### src/rtl/whack_pkg.sv
// Shared types and constants for the whack-a-mole judge slice.
package whack_pkg;

    typedef enum logic [1:0] {
        IDLE     = 2'd0,
        ARMED    = 2'd1,
        REPORT   = 2'd2,
        COOLDOWN = 2'd3
    } state_e;

    typedef enum logic [1:0] {
        HIT     = 2'd0,
        WRONG   = 2'd1,
        TIMEOUT = 2'd2
    } verdict_e;

    localparam int         NUM_HOLES_DEF = 18;
    localparam logic [4:0] POS_NONE      = 5'd31;

    // Saturating 8-bit increment used by the miss counter.
    function automatic logic [7:0] sat_inc8(input logic [7:0] v);
        logic [7:0] r;
        if (v == 8'hFF) begin
            r = 8'hFF;
        end else begin
            r = v + 8'd1;
        end
        return r;
    endfunction

endpackage

### src/rtl/sw_edge_sync.sv
// Per-bit 2-flop synchroniser followed by a rising-edge detector.
module sw_edge_sync #(
    parameter int WIDTH = 18
) (
    input  logic             clk,
    input  logic             reset,
    input  logic [WIDTH-1:0] sw,
    output logic [WIDTH-1:0] rise
);

    logic [WIDTH-1:0] meta_r;
    logic [WIDTH-1:0] sync_r;
    logic [WIDTH-1:0] prev_r;

    // Synchroniser chain plus previous-value register.
    always_ff @(posedge clk) begin
        if (reset) begin
            meta_r <= {WIDTH{1'b0}};
            sync_r <= {WIDTH{1'b0}};
            prev_r <= {WIDTH{1'b0}};
        end else begin
            meta_r <= sw;
            sync_r <= meta_r;
            prev_r <= sync_r;
        end
    end

    assign rise = sync_r & ~prev_r;

endmodule

### src/rtl/whack_judge.sv
// Whack-a-mole judge: decides hit / wrong-hole / timeout and keeps score.
// Optional macro STREAK_EN adds a consecutive-hit streak with bonus scoring.
module whack_judge
    import whack_pkg::*;
#(
    parameter int NUM_HOLES     = NUM_HOLES_DEF,
    parameter int TIMEOUT_TICKS = 1500,
    parameter int COOLDOWN_CYC  = 4,
    parameter int SCORE_W       = 10
) (
    input  logic                 clk,
    input  logic                 reset,
    input  logic [4:0]           position,
    input  logic [NUM_HOLES-1:0] sw,
    input  logic                 tick,
    output logic                 mole_hit,
    output logic                 hit_pulse,
    output logic                 miss_pulse,
    output logic                 timeout_pulse,
    output logic [SCORE_W-1:0]   score,
    output logic [7:0]           misses
`ifdef STREAK_EN
    ,
    output logic [3:0]           streak
`endif
);

    localparam int TIMER_W = $clog2(TIMEOUT_TICKS + 1);
    localparam int CD_W    = $clog2(COOLDOWN_CYC + 1);
    localparam logic [TIMER_W-1:0] TIMER_LIMIT = TIMER_W'(TIMEOUT_TICKS);
    localparam logic [TIMER_W-1:0] TIMER_MAX   = {TIMER_W{1'b1}};
    localparam logic [CD_W-1:0]    CD_LAST     = CD_W'(COOLDOWN_CYC - 1);

    state_e               state_r, state_s;
    verdict_e             verdict_r, verdict_s;
    logic [TIMER_W-1:0]   timer_r;
    logic [CD_W-1:0]      cd_r;
    logic [NUM_HOLES-1:0] rise_s;
    logic [NUM_HOLES-1:0] pos_mask_s;
    logic                 pos_valid_s;
    logic                 hit_s, wrong_s;
    logic [1:0]           score_inc_s;

    logic                 mole_hit_r, hit_pulse_r, miss_pulse_r, timeout_pulse_r;
    logic [SCORE_W-1:0]   score_r;
    logic [7:0]           misses_r;

    function automatic logic [SCORE_W-1:0] score_add(input logic [SCORE_W-1:0] v,
                                                      input logic [1:0]         inc);
        logic [SCORE_W:0] sum;
        sum = {1'b0, v} + {{(SCORE_W-1){1'b0}}, inc};
        return sum[SCORE_W] ? {SCORE_W{1'b1}} : sum[SCORE_W-1:0];
    endfunction

    sw_edge_sync #(.WIDTH(NUM_HOLES)) u_sync (
        .clk   (clk),
        .reset (reset),
        .sw    (sw),
        .rise  (rise_s)
    );

    assign pos_valid_s = (position != POS_NONE) && (32'(position) < 32'(NUM_HOLES));
    assign pos_mask_s  = {{(NUM_HOLES-1){1'b0}}, 1'b1} << position;
    assign hit_s       = |(rise_s & pos_mask_s);
    assign wrong_s     = |(rise_s & ~pos_mask_s);

    // State and verdict registers.
    always_ff @(posedge clk) begin
        if (reset) begin
            state_r   <= IDLE;
            verdict_r <= HIT;
        end else begin
            state_r   <= state_s;
            verdict_r <= verdict_s;
        end
    end

    // Next-state and verdict selection; HIT outranks WRONG outranks TIMEOUT.
    always_comb begin
        state_s   = state_r;
        verdict_s = verdict_r;
        case (state_r)
            IDLE: begin
                if (pos_valid_s) begin
                    state_s = ARMED;
                end else begin
                    state_s = IDLE;
                end
            end
            ARMED: begin
                if (!pos_valid_s) begin
                    state_s = IDLE;
                end else if (hit_s) begin
                    state_s   = REPORT;
                    verdict_s = HIT;
                end else if (wrong_s) begin
                    state_s   = REPORT;
                    verdict_s = WRONG;
                end else if (timer_r >= TIMER_LIMIT) begin
                    state_s   = REPORT;
                    verdict_s = TIMEOUT;
                end else begin
                    state_s = ARMED;
                end
            end
            REPORT: begin
                state_s = COOLDOWN;
            end
            COOLDOWN: begin
                if (cd_r != CD_LAST) begin
                    state_s = COOLDOWN;
                end else if ((verdict_r == WRONG) && pos_valid_s) begin
                    state_s = ARMED;
                end else begin
                    state_s = IDLE;
                end
            end
            default: begin
                state_s = IDLE;
            end
        endcase
    end

    // Mole timer keeps running through a wrong-hole cooldown; cleared only in IDLE.
    always_ff @(posedge clk) begin
        if (reset || (state_r == IDLE)) begin
            timer_r <= {TIMER_W{1'b0}};
        end else if (tick && (timer_r != TIMER_MAX)) begin
            timer_r <= timer_r + {{(TIMER_W-1){1'b0}}, 1'b1};
        end else begin
            timer_r <= timer_r;
        end
    end

    // Cooldown cycle counter.
    always_ff @(posedge clk) begin
        if (reset || (state_r != COOLDOWN)) begin
            cd_r <= {CD_W{1'b0}};
        end else begin
            cd_r <= cd_r + {{(CD_W-1){1'b0}}, 1'b1};
        end
    end

`ifdef STREAK_EN
    logic [3:0] streak_r;

    assign score_inc_s = (streak_r >= 4'd3) ? 2'd2 : 2'd1;
    assign streak      = streak_r;

    // Consecutive-hit streak: saturates at 15, cleared by any miss.
    always_ff @(posedge clk) begin
        if (reset) begin
            streak_r <= 4'd0;
        end else if ((state_r == REPORT) && (verdict_r == HIT)) begin
            streak_r <= (streak_r == 4'd15) ? 4'd15 : streak_r + 4'd1;
        end else if (state_r == REPORT) begin
            streak_r <= 4'd0;
        end else begin
            streak_r <= streak_r;
        end
    end
`else
    assign score_inc_s = 2'd1;
`endif

    // Registered verdict pulses and saturating counters.
    always_ff @(posedge clk) begin
        if (reset) begin
            mole_hit_r      <= 1'b0;
            hit_pulse_r     <= 1'b0;
            miss_pulse_r    <= 1'b0;
            timeout_pulse_r <= 1'b0;
            score_r         <= {SCORE_W{1'b0}};
            misses_r        <= 8'd0;
        end else begin
            mole_hit_r      <= (state_r == REPORT) && (verdict_r != WRONG);
            hit_pulse_r     <= (state_r == REPORT) && (verdict_r == HIT);
            miss_pulse_r    <= (state_r == REPORT) && (verdict_r != HIT);
            timeout_pulse_r <= (state_r == REPORT) && (verdict_r == TIMEOUT);
            if ((state_r == REPORT) && (verdict_r == HIT)) begin
                score_r  <= score_add(score_r, score_inc_s);
                misses_r <= misses_r;
            end else if (state_r == REPORT) begin
                score_r  <= score_r;
                misses_r <= sat_inc8(misses_r);
            end else begin
                score_r  <= score_r;
                misses_r <= misses_r;
            end
        end
    end

    assign mole_hit      = mole_hit_r;
    assign hit_pulse     = hit_pulse_r;
    assign miss_pulse    = miss_pulse_r;
    assign timeout_pulse = timeout_pulse_r;
    assign score         = score_r;
    assign misses        = misses_r;

endmodule
### config.mk
export PLATFORM = asap7
export DESIGN_NAME = whack_judge
export DESIGN_NICKNAME = d
export VERILOG_FILES = /design/src/rtl/whack_pkg.sv /design/src/rtl/sw_edge_sync.sv /design/src/rtl/whack_judge.sv
export SDC_FILE = /design/constraint.sdc
export NUM_CORES = 1
export LEC_CHECK = 0
export ABC_AREA = 1
export BUFFER_PORTS_ARGS = -buffer_cell BUFx4_ASAP7_75t_R
export CAP_MARGIN = 20
export CORE_ASPECT_RATIO = 0.7
export CORE_MARGIN = 2
export CORE_UTILIZATION = 40
export CORNER = BC
export DETAILED_ROUTE_END_ITERATION = 12
export MAX_ROUTING_LAYER = M5
export PLACE_DENSITY = 0.58
export SLEW_MARGIN = 30
export SYNTH_ARGS = -nofsm -noshare
export SYNTH_HDL_FRONTEND = slang
export SYNTH_HIERARCHICAL = 1
export SYNTH_MINIMUM_KEEP_SIZE = 0
export SYNTH_SLANG_ARGS = --single-unit
### constraint.sdc
# times in ps, capacitances in fF
create_clock -name clk -period 272 [get_ports clk]
set_input_delay 54.4 -clock clk [delete_from_list [all_inputs] [get_ports clk]]
set_output_delay 54.4 -clock clk [all_outputs]
set_load 5 [all_outputs]
==> impl_metrics.env, run 1 <==
export IMPL_status="completed"
export IMPL_pwr_share_seq_pct=55.8
export IMPL_drv_slew=0
export IMPL_clk_pin_slew_ps=25
export IMPL_grt_max_degree=61
export IMPL_crit_arrival_ps=271
export IMPL_coreArea_um2=169
export IMPL_reg2reg_setup_slack_ps=45
export IMPL_final_cells=642
export IMPL_post_cts_resized=0
export IMPL_gp_congestion=0.561
export IMPL_startpoint_type="flop"
export IMPL_postRouteAntennaNets=0
export IMPL_internal_power_uw=675
export IMPL_final_cell_mix="DFFHQNx1, INVx1, NOR2x1"
export IMPL_hold_buffers=0
export IMPL_ys_types=35
export IMPL_cts_htree_levels=3
export IMPL_first_pass_iters=2
export IMPL_power_frac_clock_pct=32.7
export IMPL_vdd_drop_max_v=0.00523
export IMPL_dieWidth_um=19.7
export IMPL_required_ps=316
export IMPL_cts_setup_buffers=0
export IMPL_syn_cell_area_um2=69.2
export IMPL_skew_ps=4.45
export IMPL_hold_viol=0
export IMPL_swShare_pct=30.0
export IMPL_reg2reg_from="state_r[1]$_SDFF_PP0_"
export IMPL_path_cells="INVx2 -> NAND2x1 -> NOR2x2 -> AND2x4 -> AND4x1 -> AND3x2 -> AND3x2 -> OA21x2"
export IMPL_cts_sinks=94
export IMPL_cp_common_cell="AND3x2"
export IMPL_drc=0
export IMPL_num_rows=40
export IMPL_fin_ws_ps=45.0
export IMPL_fin_crit_ps=227
export IMPL_overflow=0
export IMPL_path_max_fanout=6
export IMPL_power_frac_comb_pct=11.5
export IMPL_cp_top_family="simple AND/OR/NAND/NOR gates"
export IMPL_wl_m3_um=425
export IMPL_top_level_ports=48
export IMPL_p_sw_uw=289
export IMPL_die_area_um2=296
export IMPL_root_buffer="BUFx4"
export IMPL_fmax_mhz=4410
export IMPL_slew_headroom_pct=49.5
export IMPL_syn_inst=511
export IMPL_clockBufferDepth=2
export IMPL_hold_path_startpoint="sw[15]"
export IMPL_ys_flop_type="DFFHQNx1"
export IMPL_dp_cells=626
export IMPL_grt_pass1_wl_um=1690
export IMPL_die_y_um=15.0
export IMPL_synth_xor_area_share_pct=3.25
export IMPL_dr_first_iter_drc_count=89
export IMPL_syn_nets=537
export IMPL_routedWlPerCell_um=1.55
export IMPL_io_buffers=47
export IMPL_synth_comb_area_leader="simple AND/OR/NAND/NOR gates"
export IMPL_finalNetCount=583
export IMPL_wirelength_um=993
export IMPL_diodes=0
export IMPL_synth_compound_area_share_pct=11.1
export IMPL_cts_buffers=9
export IMPL_syn_to_final_growth_pct=9.27
export IMPL_clk_latency_ps=52
export IMPL_ys_warn_count=33
export IMPL_pre_cts_ws_ps=24.3
export IMPL_finalCritPeriodShare_pct=83.4
export IMPL_dp_hpwl_um=788
export IMPL_path_class="reg -> reg"
export IMPL_yosys_area_share_simple_pct=35.0
export IMPL_p_leak_uw=0.0454
export IMPL_setup_viol=0
export IMPL_setup_tns_final_ps=0
export IMPL_grt_usage_pct=5.69
export IMPL_ys_async_sr_fraction_pct=0
export IMPL_tightest_slew_ps=162
export IMPL_r2r_end="score[1]$_SDFFE_PP0P_"
export IMPL_avgViaCountPerCell=5.81
export IMPL_m4_length_um=58
export IMPL_hold_path_class="in -> reg"
export IMPL_cpMaxStageDelayCell="DFFHQNx1"
export IMPL_cts_tree="built"
export IMPL_cp_slowest_stage_delay_ps=50
export IMPL_hold_end="u_sync/meta_r[15]$_SDFF_PP0_"
export IMPL_yosys_register_bits=94
export IMPL_final_common_cell="DFFHQNx1"
export IMPL_seq_area_frac_synth_pct=39.6
export IMPL_grt_pass1_vias=3681
export IMPL_vias=3727
export IMPL_setup_worst_path_end_class="flop"
export IMPL_syn_area_per_cell_um2=0.135
export IMPL_drt_m2_wl_um=464
export IMPL_initial_core_util_pct=40.9
export IMPL_reg2regPathDepth=8
export IMPL_drive_above_1_share_pct=32.6
export IMPL_synthAdderAreaFrac_pct=0
export IMPL_worst_path_buf_inv=1
export IMPL_holdPathStages=3
export IMPL_rsz0062_at_grt="no"
export IMPL_maxCapViolCount=0
export IMPL_p_per_area_nw_per_um2=12800
export IMPL_postLayoutCoreUtil_pct=44.7
worst register-to-register path, stage by stage, from the launching register on:
cell and delay, ps:
DFFHQNx1 50, INVx2 15, NAND2x1 15, NOR2x2 18
AND2x4 20, AND4x1 28, AND3x2 29, AND3x2 28
OA21x2 19
per-layer routing:
layer  up-vias  part of all wire (%)  global-route usage, %
M7           -                     0                      -
M6           0                     0                      -
M5           0                   4.4                   1.78
M4          48                   5.8                   2.20
M3         106                    43                   7.52
M2        1925                    47                   10.1
M1        1648                     -                      -
registers in the layout (all words and copies together), names as in the netlist:
register / flops
u_sync/meta_r: 18
u_sync/prev_r: 18
u_sync/sync_r: 18
timer_r: 11
score: 10
misses: 8
cd_r: 3
state_r: 2
verdict_r: 2
hit_pulse: 1
miss_pulse: 1
mole_hit: 1
timeout_pulse: 1
power by group through the flow:
stage	clock network [uW]	logic, uW	registers (uW)
floorplan	0	103	559
global placement	0	111	559
detailed placement	0	111	559
CTS	325	111	539
global route	339	117	540
finish	316	111	538
cells in the mapped netlist, types with 2 or more instances:
| library cell | n | share of area, % |
|---|---|---|
| INVx1 | 91 | 5.8 |
| NAND2x1 | 22 | 2.8 |
| BUFx2 | 3 | 0.32 |
| AOI21x1 | 17 | 2.9 |
| AO21x1 | 11 | 1.4 |
| AND2x4 | 4 | 0.84 |
| NAND3x2 | 2 | 0.84 |
| XOR2x2 | 14 | 3.2 |
| NOR2x2 | 31 | 6.5 |
| AND3x1 | 13 | 1.6 |
| NOR2x1 | 82 | 10 |
| NAND2x2 | 5 | 1.1 |
| BUFx12f | 8 | 3.0 |
| BUFx6f | 2 | 0.42 |
| NOR3x1 | 18 | 4.2 |
| DFFHQNx1 | 94 | 40 |
| OA211x2 | 3 | 0.51 |
| INVx2 | 6 | 0.51 |
| OA21x2 | 24 | 3.5 |
| OR2x2 | 2 | 0.25 |
| AND3x2 | 4 | 0.59 |
| AND2x2 | 13 | 1.6 |
| NAND3x1 | 11 | 2.6 |
| AND4x1 | 6 | 0.89 |
| OAI21x1 | 12 | 2.0 |
| INVx3 | 4 | 0.42 |
stage by stage:
step	instance area [um^2]	hold WS (ps)	total power, uW
after floorplan	69.2	32.6	661
after global placement	73.9	33.0	670
after detailed placement	73.9	33.1	671
after CTS	75.6	13.1	975
after global routing	75.6	12.2	995
final	75.6	15.3	965
worst max-delay path by stage:
stage | slack, ps | cells past startpoint | end | startpoint
2_1_floorplan | 48 | 12 | verdict_r[1]$_SDFFE_PP0P_ | position[0]
4_1_cts | 46 | 8 | score[1]$_SDFFE_PP0P_ | state_r[1]$_SDFF_PP0_
3_5_place_dp | 24 | 12 | verdict_r[1]$_SDFFE_PP0P_ | position[4]
5_1_grt | 37 | 11 | timer_r[9]$_SDFFE_PP0P_ | timer_r[3]$_SDFFE_PP0P_
6_report | 45 | 8 | score[1]$_SDFFE_PP0P_ | state_r[1]$_SDFF_PP0_
3_3_place_gp | 27 | 12 | verdict_r[1]$_SDFFE_PP0P_ | position[4]
cell type report:
cell class / count / area (um^2)
fillers: 856 / 93.5
multi-input cells: 300 / 34.1
flip-flops and latches: 94 / 27.4
repair buffers: 50 / 5.18
inverters: 102 / 4.81
well taps: 80 / 2.33
clock buffers: 9 / 0.919
clock inverters: 7 / 0.802
cells by family after synthesis:
group / count (synthesis)
flip-flops: 94
AO/OA/AOI/OAI: 70
buffers and inverters: 117
XOR/XNOR: 14
AND/OR/NAND/NOR: 216
Note: power is estimated with default switching activity, not from simulation.
==> run 2, diff against run 1 <==
Settings changed: ABC_AREA 1 to 0, PLACE_DENSITY 0.58 to 0.59.
Clock period 272 ps to 235 ps, I/O delays scaled along.
==> impl_metrics.env, run 2 <==
export IMPL_synth_area_leaders="DFFHQNx1, NOR2x1, INVx1"
export IMPL_initial_core_util_pct=41.5
export IMPL_vdd_drop_max_v=0.00660
export IMPL_slew_headroom_pct=77.9
export IMPL_power_frac_comb_pct=9.4
export IMPL_finalCritPeriodShare_pct=85.0
export IMPL_p_per_area_nw_per_um2=16800
export IMPL_swShare_pct=27.5
export IMPL_top_regs="u_sync/meta_r: 18 flops, u_sync/prev_r: 18 flops, u_sync/sync_r: 18 flops"
export IMPL_tightest_slew_ps=70.8
export IMPL_syn_to_final_growth_pct=14.8
export IMPL_path_class="reg -> reg"
export IMPL_p_sw_uw=321
export IMPL_coreArea_um2=146
export IMPL_seq_area_frac_synth_pct=45.1
export IMPL_required_ps=278
export IMPL_skew_ps=4.33
export IMPL_status="completed"
export IMPL_final_cells=580
export IMPL_ys_async_sr_fraction_pct=0
export IMPL_clk_latency_ps=52
export IMPL_maxCapViolCount=0
export IMPL_yosysTopAreaCell="DFFHQNx1"
export IMPL_rsz0062_at_grt="no"
export IMPL_num_rows=37
export IMPL_ys_types=35
export IMPL_cts_tree="built"
export IMPL_fin_crit_ps=200
export IMPL_finalNetCount=527
export IMPL_root_buffer="BUFx4"
export IMPL_pre_cts_ws_ps=2.93
export IMPL_setup_tns_final_ps=0
export IMPL_startpoint_type="flop"
export IMPL_grt_usage_pct=6.12
export IMPL_drc=0
export IMPL_ys_warn_count=33
export IMPL_wirelength_um=976
export IMPL_cts_buffers=9
export IMPL_hold_viol=0
export IMPL_hold_path_class="in -> reg"
export IMPL_cp_slowest_stage_delay_ps=43
export IMPL_power_uw=1170
export IMPL_drv_slew=0
export IMPL_syn_cell_area_um2=60.7
export IMPL_grt_pass1_vias=3582
export IMPL_clk_pin_slew_ps=24
export IMPL_dp_cells=564
export IMPL_setup_viol=0
export IMPL_path_cells="INVx1 -> AND2x2 -> INVx1 -> OR5x1 -> AND3x1 -> AND5x2 -> AND5x1 -> AO221x2"
export IMPL_post_cts_resized=0
export IMPL_yosys_register_bits=94
export IMPL_final_common_cell="DFFHQNx1"
export IMPL_cts_htree_levels=3
export IMPL_fmax_mhz=5010
export IMPL_internal_power_uw=847
export IMPL_routedWlPerCell_um=1.68
export IMPL_first_pass_iters=2
export IMPL_top_level_ports=48
export IMPL_diodes=0
export IMPL_dp_hpwl_um=772
export IMPL_grt_max_degree=25
export IMPL_gp_congestion=0.605
export IMPL_final_cell_mix="DFFHQNx1, INVx1, BUFx4"
export IMPL_syn_inst=450
export IMPL_postRouteAntennaNets=0
export IMPL_syn_nets=476
export IMPL_power_frac_clock_pct=37.0
export IMPL_fin_ws_ps=35.3
export IMPL_dieWidth_um=18.7
export IMPL_die_area_um2=268
export IMPL_yosys_cell_count_top_type="DFFHQNx1"
export IMPL_synth_top_cells_by_count="DFFHQNx1, INVx1, NOR2x1, AND2x2, OR3x1"
export IMPL_syn_area_per_cell_um2=0.135
export IMPL_cp_common_cell="INVx1"
export IMPL_path_max_fanout=5
export IMPL_fillCellCount=721
export IMPL_p_leak_uw=0.0446
export IMPL_die_y_um=14.3
export IMPL_cts_setup_buffers=0
export IMPL_pwr_share_seq_pct=53.6
export IMPL_overflow=0
export IMPL_cts_sinks=94
export IMPL_io_buffers=47
export IMPL_setup_worst_path_end_class="flop"
export IMPL_drive_above_1_share_pct=32.6
export IMPL_avgViaCountPerCell=6.32
export IMPL_crit_arrival_ps=242
export IMPL_dr_first_iter_drc_count=50
export IMPL_clockBufferDepth=2
export IMPL_grt_pass1_wl_um=1650
export IMPL_synth_top_cell_area_share_pct=45.1
export IMPL_vias=3665
export IMPL_cpMaxStageDelayCell="DFFHQNx1"
export IMPL_ys_flop_type="DFFHQNx1"
export IMPL_hold_buffers=0
## run 2: cell types whose count changed after synthesis, moves of 18 or more
| cell | previous run | this run |
|---|---|---|
| NOR2x2 | 31 | 0 |
| NOR2x1 | 82 | 48 |
| OR3x1 | 0 | 28 |
| AND2x2 | 13 | 31 |
| INVx1 | 91 | 66 |
## run 2: routing by layer
| metal | vias to the layer above | global-route usage, % | wire length (um) |
|---|---|---|---|
| M7 | - | - | 0 |
| M6 | 0 | - | 0 |
| M5 | 0 | 1.90 | 45 |
| M4 | 48 | 2.34 | 73 |
| M3 | 148 | 8.52 | 441 |
| M2 | 1890 | 10.4 | 415 |
| M1 | 1579 | - | - |
## run 2: path summary, 6_finish.rpt
check	slack, ps	start	cells after the start	end
max	35	u_sync/sync_r[5]$_SDFF_PP0_	8	verdict_r[0]$_SDFFE_PP0P_
min	10	sw[13]	2	u_sync/meta_r[13]$_SDFF_PP0_
min reg2reg	31	u_sync/meta_r[2]$_SDFF_PP0_	1	u_sync/sync_r[2]$_SDFF_PP0_
max reg2reg	35	u_sync/sync_r[5]$_SDFF_PP0_	8	verdict_r[0]$_SDFFE_PP0P_
## run 2: critical path: cells and delay by family (launching register included)
family                 cells  cell delay [ps]
and+or+nand+nor            5              110
DFF                        1               43
AOI/OAI and AO/OA          1               24
buffers and inverters      2               13
## run 2: area by class of cell
cell class | instances | area (um^2) | area share (%)
clock buffers | 10 | 1.36 | 1.94
clock inverters | 6 | 1.81 | 2.59
inverters | 70 | 3.21 | 4.60
multi-input cells | 269 | 28.1 | 40.3
flip-flops and latches | 94 | 27.4 | 39.3
well taps | 74 | 2.16 | 3.09
repair buffers | 57 | 5.67 | 8.13
## run 2: cell families (layout without fill, tap and decap cells)
group / count (synthesis) / count (layout) / synth area share (%)
buffers and inverters: 87 / 143 / 8.57
XOR/XNOR: 10 / 10 / 2.64
flip-flops: 94 / 94 / 45.1
AND/OR/NAND/NOR: 197 / 197 / 31.9
AO/OA/AOI/OAI: 62 / 62 / 11.7
## run 2: power groups by stage
stage | registers, uW | logic, uW | clock network [uW]
final | 626 | 110 | 432
after global routing | 627 | 116 | 458
after CTS | 626 | 111 | 441
after detailed placement | 650 | 111 | 0
after global placement | 649 | 110 | 0
after floorplan | 648 | 91.9 | 0
## run 2: stage by stage
stage	utilization [%]	instance area [um^2]	hold slack [ps]
4_1_cts	47.7	69.7	7.82
3_5_place_dp	45.5	66.6	33.0
6_report	47.7	69.7	9.68
3_3_place_gp	45.5	66.6	33.1
5_1_grt	47.7	69.7	5.69
2_1_floorplan	-	60.7	32.6
==> run 3, diff against run 2 <==
Settings changed: PLACE_DENSITY 0.59 to 0.61.
Clock period 235 ps to 170 ps, I/O delays scaled along.
==> impl_metrics.env, run 3 (synthesized netlist as in run 2, its figures left out) <==
export IMPL_fin_crit_ps=193
export IMPL_routedWlPerCell_um=1.58
export IMPL_p_leak_uw=0.0601
export IMPL_hold_path_class="in -> reg"
export IMPL_multi_input_area_um2=28.5
export IMPL_pwr_share_seq_pct=53.1
export IMPL_dieWidth_um=18.7
export IMPL_ff_latch_area_um2=27.4
export IMPL_slew_headroom_pct=73.6
export IMPL_place_area_um2=73.9
export IMPL_grt_pass1_vias=4218
export IMPL_drv_slew=0
export IMPL_cts_htree_levels=3
export IMPL_cts_buffers=9
export IMPL_fin_ws_ps=-23.4
export IMPL_final_cell_mix="BUFx3, DFFHQNx1, INVx1"
export IMPL_status="finished, violations left"
export IMPL_power_frac_comb_pct=13.3
export IMPL_root_buffer="BUFx4"
export IMPL_postRouteAntennaNets=0
export IMPL_path_class="reg -> reg"
export IMPL_grt_usage_pct=6.87
export IMPL_required_ps=213
export IMPL_top_level_ports=48
export IMPL_fmax_mhz=5170
export IMPL_dp_hpwl_um=849
export IMPL_die_y_um=14.3
export IMPL_first_pass_iters=4
export IMPL_tightest_slew_ps=84.6
export IMPL_clk_pin_slew_ps=25
export IMPL_reg2reg_from="u_sync/sync_r[11]$_SDFF_PP0_"
export IMPL_power_frac_clock_pct=33.5
export IMPL_vdd_drop_max_v=0.00633
export IMPL_top_regs="u_sync/meta_r: 18 flops, u_sync/prev_r: 18 flops, u_sync/sync_r: 18 flops"
export IMPL_finalCritPeriodShare_pct=114
export IMPL_coreArea_um2=146
export IMPL_clk_latency_ps=52
export IMPL_drc=0
export IMPL_postLayoutCoreUtil_pct=55.3
export IMPL_vias=4323
export IMPL_setup_viol=10
export IMPL_io_buffers=47
export IMPL_fin_area_um2=80.9
export IMPL_avgViaCountPerCell=6.14
export IMPL_internal_power_uw=1150
export IMPL_cts_tree="built"
export IMPL_cts_sinks=94
export IMPL_p_sw_uw=472
export IMPL_drive_above_1_share_pct=49.4
export IMPL_grt_pass1_wl_um=1860
export IMPL_clockBufferDepth=2
export IMPL_startpoint_type="flop"
export IMPL_hold_viol=0
export IMPL_setup_tns_final_ps=-78.0
export IMPL_crit_arrival_ps=237
export IMPL_finalNetCount=651
export IMPL_swShare_pct=29.1
export IMPL_setup_worst_path_end_class="flop"
export IMPL_hold_path_startpoint="tick"
export IMPL_reg2reg_setup_slack_ps=-23
export IMPL_fillCellCount=752
export IMPL_wirelength_um=1110
export IMPL_num_rows=37
export IMPL_p_per_area_nw_per_um2=20000
export IMPL_diodes=0
export IMPL_syn_to_final_growth_pct=33.2
export IMPL_grt_max_degree=29
export IMPL_dr_first_iter_drc_count=77
export IMPL_die_area_um2=268
export IMPL_gp_congestion=0.607
export IMPL_initial_core_util_pct=41.5
export IMPL_violations="setup timing"
export IMPL_path_max_fanout=4
export IMPL_startpoint="u_sync/sync_r[11]$_SDFF_PP0_"
export IMPL_power_uw=1620
export IMPL_maxCapViolCount=0
export IMPL_overflow=0
export IMPL_rsz0062_at_grt="yes"
export IMPL_skew_ps=4.05
export IMPL_final_common_cell="BUFx3"
==> run 3: worst max-delay path, stage by stage, from the launching register on <==
cell	delay (ps)
DFFHQNx1	44
INVx1	7
AND2x2	16
AND3x1	12
INVx1	5
OA21x2	15
AND5x2	32
AND5x1	30
AO221x2	24
==> run 3: final cells by class <==
| cell class | count | area share, % |
|---|---|---|
| Multi-Input combinational cell | 269 | 35.3 |
| Sequential cell | 94 | 33.9 |
| Timing Repair Buffer | 181 | 20.9 |
| Inverter | 70 | 4.31 |
| Tap cell | 74 | 2.67 |
| Clock inverter | 7 | 1.77 |
| Clock buffer | 9 | 1.14 |
==> run 3: layer usage <==
| layer | up-vias | track usage, % | wire, um | share of wire [%] |
|---|---|---|---|---|
| M1 | 1827 | - | - | - |
| M6 | 0 | - | 0 | 0 |
| M3 | 181 | 9.87 | 518 | 47 |
| M7 | - | - | 0 | 0 |
| M5 | 0 | 2.16 | 54 | 4.9 |
| M2 | 2273 | 11.9 | 462 | 42 |
| M4 | 42 | 1.90 | 76 | 6.8 |
==> run 3: metrics by stage <==
step / setup WS (ps) / hold slack (ps) / cells
after floorplan: -20.2 / 32.6 / 450
after global placement: -41.4 / 33.0 / 643
after detailed placement: -42.9 / 33.3 / 643
after CTS: -22.8 / 5.10 / 698
after global routing: -29.6 / 4.06 / 704
final: -23.4 / 6.73 / 704
==> run 3: what timing repair did <==
action | in CTS | in global routing
hold endpoints to repair | 19 | 0
setup buffers | 21 | 6
setup endpoints to repair | 29 | 35
hold buffers | 19 | 0
resized for setup | 23 | 17
pin swaps | 10 | 19
==> run 3: final timing paths <==
| check | endpoint | cells after the start |
|---|---|---|
| hold reg to reg | u_sync/sync_r[10]$_SDFF_PP0_ | 1 |
| setup / recovery | verdict_r[0]$_SDFFE_PP0P_ | 8 |
| hold / removal | timer_r[0]$_SDFFE_PP0P_ | 2 |
| setup reg to reg | verdict_r[0]$_SDFFE_PP0P_ | 8 |
==> run 3: power by group through the flow <==
stage / combinational [uW] / clock, uW / sequential, uW
3_3_place_gp: 197 / 0 / 894
6_report: 216 / 544 / 861
5_1_grt: 225 / 574 / 863
4_1_cts: 214 / 554 / 862
3_5_place_dp: 198 / 0 / 895
2_1_floorplan: 129 / 0 / 895
